==> config.mk <==
export PLATFORM = ihp-sg13g2
export DESIGN_NAME = gnrc_fifo_wm
export DESIGN_NICKNAME = d
export VERILOG_FILES = /design/src/rtl/gnrc_fifo_wm.sv
export SDC_FILE = /design/constraint.sdc
export NUM_CORES = 1
export LEC_CHECK = 0
export BUFFER_PORTS_ARGS = -buffer_cell sg13g2_buf_2
export CORE_MARGIN = 35
export CORE_UTILIZATION = 66
export DETAILED_ROUTE_END_ITERATION = 10
export PLACE_DENSITY = 0.95
export REMOVE_ABC_BUFFERS = 1
export SLEW_MARGIN = 40
export SYNTH_ARGS = -nofsm -noshare
export SYNTH_HDL_FRONTEND = slang
export SYNTH_SLANG_ARGS = --single-unit
==> constraint.sdc <==
create_clock -name clk_i -period 3.95 [get_ports clk_i]
set_input_delay 0.5925 -clock clk_i [delete_from_list [all_inputs] [get_ports clk_i]]
set_output_delay 0.5925 -clock clk_i [all_outputs]
set_load 0.01 [all_outputs]
==> src/rtl/gnrc_fifo_wm.sv <==
// rtl/gnrc_fifo_wm.sv - FWFT valid/ready FIFO with exact count, runtime watermarks and high-water mark
module gnrc_fifo_wm #(
    parameter int DW = 32,
    parameter int DP = 16,
    parameter int CW = $clog2(DP + 1)
) (
    input  logic          clk_i,
    input  logic          rst_ni,
    input  logic          flush_i,
    input  logic [DW-1:0] in_data_i,
    input  logic          in_valid_i,
    output logic          in_ready_o,
    output logic [DW-1:0] out_data_o,
    output logic          out_valid_o,
    input  logic          out_ready_i,
    input  logic [CW-1:0] afull_thr_i,
    input  logic [CW-1:0] aempty_thr_i,
    output logic [CW-1:0] cnt_o,
    output logic          full_o,
    output logic          empty_o,
    output logic          afull_o,
    output logic          aempty_o,
    output logic [CW-1:0] hwm_o,
    input  logic          hwm_clr_i
);

    localparam int AW = (DP > 1) ? $clog2(DP) : 1;
    localparam logic [AW-1:0] LAST_PTR = AW'(DP - 1);
    localparam logic [CW-1:0] DP_CNT   = CW'(DP);
    localparam logic [CW-1:0] ONE_CNT  = CW'(1);

    logic [DW-1:0] r_mem [DP];
    logic [AW-1:0] r_wr_ptr;
    logic [AW-1:0] r_rd_ptr;
    logic [CW-1:0] r_cnt;
    logic [CW-1:0] r_hwm;
    logic [DW-1:0] r_out_data;
    logic          r_out_valid;
    logic          r_in_ready;
    logic          r_full;
    logic          r_empty;
    logic          r_afull;
    logic          r_aempty;

    logic          w_push;
    logic          w_pop;
    logic [AW-1:0] w_wr_ptr_inc;
    logic [AW-1:0] w_rd_ptr_inc;
    logic [AW-1:0] w_rd_ptr_sel;
    logic [CW-1:0] w_cnt_arith;
    logic [CW-1:0] w_cnt_nxt;
    logic [CW-1:0] w_hwm_nxt;

    // Handshakes and next-state arithmetic; flush collapses the count to zero
    always_comb begin
        w_push       = in_valid_i & r_in_ready;
        w_pop        = r_out_valid & out_ready_i;
        w_wr_ptr_inc = (r_wr_ptr == LAST_PTR) ? '0 : r_wr_ptr + 1'b1;
        w_rd_ptr_inc = (r_rd_ptr == LAST_PTR) ? '0 : r_rd_ptr + 1'b1;
        w_rd_ptr_sel = w_pop ? w_rd_ptr_inc : r_rd_ptr;
        w_cnt_arith  = r_cnt + CW'(w_push) - CW'(w_pop);
        w_cnt_nxt    = flush_i ? '0 : w_cnt_arith;
        if (hwm_clr_i)
            w_hwm_nxt = w_cnt_nxt;
        else
            w_hwm_nxt = (w_cnt_nxt > r_hwm) ? w_cnt_nxt : r_hwm;
    end

    // Storage array carries no reset so it can map onto distributed or block RAM
    always_ff @(posedge clk_i) begin
        if (w_push && !flush_i)
            r_mem[r_wr_ptr] <= in_data_i;
    end

    // Pointers, count, registered head copy, flags and high-water mark
    always_ff @(posedge clk_i or negedge rst_ni) begin
        if (!rst_ni) begin
            r_wr_ptr    <= '0;
            r_rd_ptr    <= '0;
            r_cnt       <= '0;
            r_hwm       <= '0;
            r_out_data  <= '0;
            r_out_valid <= 1'b0;
            r_in_ready  <= 1'b1;
            r_full      <= 1'b0;
            r_empty     <= 1'b1;
            r_afull     <= 1'b0;
            r_aempty    <= 1'b1;
        end else begin
            if (flush_i) begin
                r_wr_ptr <= '0;
                r_rd_ptr <= '0;
            end else begin
                if (w_push)
                    r_wr_ptr <= w_wr_ptr_inc;
                r_rd_ptr <= w_rd_ptr_sel;
                // A lone entry after this edge is the one being written now, so take it from the input
                if (w_cnt_arith != '0)
                    r_out_data <= (w_push && (w_cnt_arith == ONE_CNT)) ? in_data_i : r_mem[w_rd_ptr_sel];
            end
            r_cnt       <= w_cnt_nxt;
            r_hwm       <= w_hwm_nxt;
            r_out_valid <= (w_cnt_nxt != '0);
            r_in_ready  <= (w_cnt_nxt != DP_CNT);
            r_full      <= (w_cnt_nxt == DP_CNT);
            r_empty     <= (w_cnt_nxt == '0);
            r_afull     <= (w_cnt_nxt >= afull_thr_i);
            r_aempty    <= (w_cnt_nxt <= aempty_thr_i);
        end
    end

    assign in_ready_o  = r_in_ready;
    assign out_data_o  = r_out_data;
    assign out_valid_o = r_out_valid;
    assign cnt_o       = r_cnt;
    assign full_o      = r_full;
    assign empty_o     = r_empty;
    assign afull_o     = r_afull;
    assign aempty_o    = r_aempty;
    assign hwm_o       = r_hwm;

endmodule

==> results of run 1 <==
## state kept, by name (all words and copies together), names as in the netlist, 4 cells and up
signal	flops
cnt_o	5
r_mem	512
r_wr_ptr	4
hwm_o	5
r_rd_ptr	4
out_data_o	32
## through the flow
step	utilization, %	cells
floorplan	-	2808
global placement	72.45	3234
detailed placement	72.45	3234
CTS	78.00	3331
global route	78.00	3331
finish	78.00	3331
## cells in the final DEF, fill, tap and decap left out, types with 2 or more instances in the layout
cell type / instances
nand4_1: 53
inv_1: 41
buf_16: 97
xor2_1: 7
or2_1: 92
buf_1: 313
a22oi_1: 21
a221oi_1: 28
nand3b_1: 6
nor3_1: 96
xnor2_1: 11
nor3_2: 2
o21ai_1: 200
or3_1: 5
buf_2: 110
nor4_1: 7
a21oi_1: 67
nand2_1: 180
and3_1: 5
a21o_1: 40
nand3_1: 99
nor2b_1: 12
dfrbpq_1: 568
nor2_1: 99
buf_4: 2
and2_1: 8
nand2b_1: 47
mux2_1: 515
mux4_1: 79
tiehi: 512
## kinds of logic (layout without fill, tap and decap cells)
group,after synthesis,after routing,share of synthesized area [%]
xor+xnor,18,18,0.4917
mux,594,594,23.25
simple gates,716,716,11.65
buf+inv,340,566,5.500
other cells,1,512,0.01366
compound gates,357,357,6.735
flops,568,568,52.36
## report_power, final
group | switching [W] | internal, W
clock | 0.00184 | 0.00356
combinational | 0.00198 | 0.00135
sequential | 0.000416 | 0.00893
## worst reg2reg max path, delay by kind of cell, from the launching register on
| kind | cells | stage delay [ns] |
|---|---|---|
| DFF | 1 | 0.26 |
| AOI/OAI and AO/OA | 2 | 0.26 |
| and+or+nand+nor | 3 | 0.66 |
| buffers and inverters | 4 | 1.12 |
| xor gates and xnor gates | 1 | 0.36 |
## worst min-delay path by stage
stage / from / end / cells past startpoint
2_1_floorplan: r_mem[4][0]$_DFFE_PP_ / r_mem[4][0]$_DFFE_PP_ / 2
3_3_place_gp: out_data_o[4]$_DFFE_PN0P_ / out_data_o[4]$_DFFE_PN0P_ / 2
3_5_place_dp: out_data_o[10]$_DFFE_PN0P_ / out_data_o[10]$_DFFE_PN0P_ / 2
4_1_cts: out_data_o[10]$_DFFE_PN0P_ / out_data_o[10]$_DFFE_PN0P_ / 2
5_1_grt: out_data_o[10]$_DFFE_PN0P_ / out_data_o[10]$_DFFE_PN0P_ / 2
6_report: out_data_o[10]$_DFFE_PN0P_ / out_data_o[10]$_DFFE_PN0P_ / 2
## per-layer routing
metal	vias up	wire length (microns)
Metal5	-	654
Metal4	84	17460
Metal3	2220	53290
Metal2	11800	60530
Metal1	10680	-
## cell type report
cell class                      count  area share [%]
Sequential cell                   568           44.96
Multi-Input combinational cell   1685           36.17
Clock buffer                       97           7.109
Tie cell                          512           6.004
Timing Repair Buffer              426           5.368
Inverter                           43          0.3899
==> flow_summary.json, run 1 <==
{
  "clk_latency_ns": 0.33,
  "cts_tree": "done",
  "grt_max_degree": 17,
  "slew_viol_final": 0,
  "r2r_cells": 10,
  "finalCritPeriodShare_pct": 70.61,
  "vias": 24790,
  "root_buffer": "buf_16",
  "cts_max_level": 4,
  "ant_nets": 0,
  "synth_area_per_cell_sq_um": 20.49,
  "synth_cell_types": 39,
  "p_per_area_nw_per_um2": 292.4,
  "hold_slack_ns": 0.2850,
  "cp_slowest_cell": "nor2_1",
  "worst-r2r-setup-slack_ns": 1.17,
  "grt-ovfl-total": 0,
  "synth.top_cell.area_share_pct": 52.36,
  "numCtsBuffers": 88,
  "ctsHoldBuffers": 0,
  "ioPinCount": 96,
  "drv_fanout": 1,
  "antenna_found_initial": 0,
  "path_class": "primary input to register",
  "portBuffers": 95,
  "top_usage_layer": "Metal2",
  "dr.pass1.iters": 5,
  "cts_setup_buffers": 0,
  "maxSlewHeadroom_pct": 56.74,
  "drtIter0Drc": 2546,
  "end_kind": "register",
  "clock_path_buffers": 3,
  "synth-seq-area-share_pct": 52.36,
  "metal3_usage_pct": 19.11,
  "max_cap_violations": 0,
  "min_period_ns": 2.789,
  "grt_pass1_wl_mm": 194.1,
  "violations": "max-fanout violations",
  "ys.flop_type": "dfrbpq_1",
  "grtUsagemetal2_pct": 32.73,
  "metal4_usage_pct": 2.543,
  "synthTopCellsByArea": "dfrbpq_1, mux2_1, mux4_1",
  "dieArea_sq_um": 125100,
  "power_w": 0.01809,
  "fin_nets": 3372,
  "synth_top_cell_by_area": "dfrbpq_1",
  "final.setup.tns_ns": 0,
  "wl_per_cell_microns": 39.61,
  "finalSetupViolCount": 0,
  "placed_area_sq_um": 57490,
  "worst_path_largest_cell_delay_ns": 0.85,
  "initial_utilization_pct": 66.97,
  "drive_gt1_share_pct": 6.545,
  "die_x_microns": 353.8,
  "yosys-top-cells-count": "dfrbpq_1, mux2_1, o21ai_1, nand2_1, buf_1",
  "post_cts_resized": 0,
  "cp_num_buf_inv": 3,
  "critPathLaunchType": "primary input",
  "worst_ep_arrival_time_ns": 2.99,
  "ys_seq_elements": 568,
  "cp_max_fo": 8,
  "r2r-start": "r_rd_ptr[1]$_DFF_PN0_",
  "worstPathRequired_ns": 4.15,
  "clk_pin_slew_ns": 0.02,
  "area_growth_pct": 16.46,
  "path_cells": "buf_2, nor2b_1, buf_1, and3_1, nand2b_1, nor2_1, buf_2, mux2_1",
  "viasPerCell": 7.441,
  "drc_errors": 0,
  "critical_path.most_common_cell": "buf_2",
  "routed_wl_mm": 131.9,
  "grt_pass1_vias": 23870,
  "p_leak_nw": 1621,
  "regArea_sq_um": 27830,
  "diodes": 0,
  "setup_slack_ns": 1.161,
  "core_sq_um": 79350,
  "hp-class": "register to register",
  "peakVddDrop_mv": 8.476,
  "cp-startpoint": "in_valid_i",
  "r2r-end": "out_data_o[12]$_DFFE_PN0P_",
  "netlist_instances": 2594,
  "synth_most_common_cell": "dfrbpq_1",
  "yosys_warnings": 1,
  "grt_usage_pct": 13.22,
  "rows": 74,
  "place_ws_ns": 0.9526,
  "design_area_sq_um": 61890,
  "nFillCells": 2534,
  "worst_slew_pin_slew_ns": 1.085,
  "detailed_place_hpwl_mm": 85.64,
  "critPathTopFamily": "simple AND/OR/NAND/NOR gates",
  "clock-skew-final_ns": 0.01207,
  "crit_cells": 8,
  "globalplace.congestion": 0.5197,
  "max_freq_mhz": 358.5,
  "multi_input_area_sq_um": 22390,
  "final_hold_viol_count": 0,
  "taps": 0,
  "dieHeight_microns": 353.8,
  "endpoint": "r_mem[7][14]$_DFFE_PP_",
  "cts_sinks": 568,
  "synthesis.area_sq_um": 53140,
  "rsz0062_at_grt": "no",
  "outcome": "finished with violations"
}
Power figures use the tool's default switching activity.
==> run 2, diff against run 1 <==
--- a/config.mk
+++ b/config.mk
@@ -7,9 +7,9 @@
 export LEC_CHECK = 0
 export BUFFER_PORTS_ARGS = -buffer_cell sg13g2_buf_2
 export CORE_MARGIN = 35
-export CORE_UTILIZATION = 66
+export CORE_UTILIZATION = 56
 export DETAILED_ROUTE_END_ITERATION = 10
-export PLACE_DENSITY = 0.95
+export PLACE_DENSITY = 0.9
 export REMOVE_ABC_BUFFERS = 1
 export SLEW_MARGIN = 40
 export SYNTH_ARGS = -nofsm -noshare
==> constraint.sdc (replaced) <==
create_clock -name clk_i -period 2.4 [get_ports clk_i]
set_input_delay 0.36 -clock clk_i [delete_from_list [all_inputs] [get_ports clk_i]]
set_output_delay 0.36 -clock clk_i [all_outputs]
set_load 0.01 [all_outputs]
==> run 2 against run 1 <==
Effect of this change: global-route usage decreased by 3.3 points; hold slack got worse by 0.098 ns; wire length fell by 15%; largest power group unchanged; sequential power is 64% higher; the flow still finishes with violations (max-fanout violations); combinational power rose by 59%; worst setup slack got worse by 0.95 ns; via count fell by 10%.
==> flow_summary.json, run 2 (synthesis gave the netlist of run 1 again) <==
{
  "violations": "max-fanout violations",
  "worst_slew_pin_slew_ns": 0.4391,
  "viasPerCell": 6.599,
  "taps": 0,
  "min_period_ns": 2.188,
  "cp_num_buf_inv": 3,
  "drive_gt1_share_pct": 8.576,
  "rows": 80,
  "holdPathStages": 2,
  "core_sq_um": 93040,
  "cp-startpoint": "out_valid_o$_DFF_PN0_",
  "peakVddDrop_mv": 10.74,
  "maxSlewHeadroom_pct": 82.49,
  "worst_path_largest_cell_delay_ns": 0.29,
  "die_x_microns": 378.1,
  "worst-r2r-setup-slack_ns": 0.21,
  "hp-class": "primary input to register",
  "path_class": "register to register",
  "fin_nets": 3411,
  "drc_errors": 0,
  "cts_setup_buffers": 0,
  "critPathLaunchType": "register",
  "r2r-start": "out_valid_o$_DFF_PN0_",
  "final.setup.tns_ns": 0,
  "outcome": "finished with violations",
  "worstHoldStart": "aempty_thr_i[4]",
  "route.layer.metal2.wl_mm": 55.76,
  "drv_fanout": 1,
  "max_freq_mhz": 457.0,
  "ant_nets": 0,
  "metal3_length_mm": 49.20,
  "cts_sinks": 568,
  "numCtsBuffers": 88,
  "ioPinCount": 96,
  "cts_tree": "done",
  "worstPathRequired_ns": 2.59,
  "final_util_pct": 67.10,
  "post_cts_resized": 0,
  "wl_per_cell_microns": 33.18,
  "hold_end": "aempty_o$_DFF_PN1_",
  "worst_ep_arrival_time_ns": 2.38,
  "r2r_cells": 11,
  "slew_viol_final": 0,
  "finalSetupViolCount": 0,
  "dieArea_sq_um": 142900,
  "clk_pin_slew_ns": 0.02,
  "metal4_length_mm": 6.761,
  "clock-skew-final_ns": 0.01502,
  "grt_pass1_vias": 22100,
  "finalCritPeriodShare_pct": 91.17,
  "routed_wl_mm": 111.8,
  "globalplace.congestion": 0.5115,
  "grt-ovfl-total": 0,
  "setup_slack_ns": 0.2120,
  "root_buffer": "buf_16",
  "cp_max_fo": 8,
  "portBuffers": 95,
  "r2r-end": "out_data_o[15]$_DFFE_PN0P_",
  "p_leak_nw": 2389,
  "max_cap_violations": 0,
  "place_ws_ns": 0.1699,
  "dieHeight_microns": 378.1,
  "cp_slowest_cell": "and2_1",
  "critPathTopFamily": "simple AND/OR/NAND/NOR gates",
  "diodes": 0,
  "dr.pass1.iters": 5,
  "grt_usage_pct": 9.928,
  "cts_max_level": 4,
  "largest_reg_flops": 512,
  "ctsHoldBuffers": 0,
  "drtIter0Drc": 1539,
  "grt_pass1_wl_mm": 167.9,
  "power_w": 0.02940,
  "area_growth_pct": 17.48,
  "clock_path_buffers": 3,
  "vias": 22240,
  "critical_path.most_common_cell": "buf_1",
  "end_kind": "register",
  "final_cell_mix": "dfrbpq_1, mux2_1, tiehi, buf_1, o21ai_1",
  "regMostFlops": "r_mem",
  "nFillCells": 3888,
  "grt_max_degree": 17,
  "rsz0062_at_grt": "no",
  "path_cells": "and2_1, xnor2_1, buf_1, buf_1, buf_1, nor3_1, nor3_1, nand4_1, nand4_1, o21ai_1, o21ai_1",
  "initial_utilization_pct": 57.12,
  "layout_commonest_cell": "dfrbpq_1",
  "clk_latency_ns": 0.34,
  "p_per_area_nw_per_um2": 470.9,
  "detailed_place_hpwl_mm": 80.12,
  "antenna_found_initial": 0,
  "final_hold_viol_count": 0
}
==> run 2: cell count changes in the layout (fill, tap and decap cells not counted), sizes merged <==
| cell | change |
|---|---|
| buf | +39 |
==> run 2: metal layers <==
layer / part of all wire, % / track usage, % / up-vias
Metal1: - / - / 10740
Metal2: 50 / 24.31 / 10460
Metal3: 44 / 15.68 / 1022
Metal4: 6.0 / 0.5779 / 14
Metal5: 0.097 / 0 / -
==> run 2: worst max-delay path by stage <==
stage,end,slack (ns),cells past startpoint
2_1_floorplan,out_data_o[0]$_DFFE_PN0P_,-3.58,6
3_3_place_gp,out_data_o[2]$_DFFE_PN0P_,0.22,12
3_5_place_dp,out_data_o[15]$_DFFE_PN0P_,0.17,12
4_1_cts,out_data_o[10]$_DFFE_PN0P_,0.29,11
5_1_grt,out_data_o[0]$_DFFE_PN0P_,0.03,11
6_report,out_data_o[15]$_DFFE_PN0P_,0.21,11
==> run 2: area by class of cell <==
cell class / instances / area (sq um) / area share (%)
flip-flops and latches: 568 / 27830 / 44.57
multi-input cells: 1685 / 22390 / 35.86
clock buffers: 97 / 4400 / 7.047
repair buffers: 465 / 3865 / 6.190
tie cells: 512 / 3716 / 5.952
inverters: 43 / 241.3 / 0.3865
==> run 2: power breakdown <==
part / switching [W] / total [W] / internal, W
Combinational: 0.00297 / 0.00531 / 0.00234
Sequential: 0.000617 / 0.0153 / 0.0147
Clock: 0.00291 / 0.00877 / 0.00586
==> run 2: stage by stage <==
stage | hold slack, ns | area, sq um | cells
after global routing | 0.1270 | 62430 | 3370
after detailed placement | 0.2786 | 58030 | 3273
after floorplan | 0.2812 | 54170 | 2808
final | 0.1868 | 62430 | 3370
after CTS | 0.1249 | 62430 | 3370
after global placement | 0.2714 | 58030 | 3273
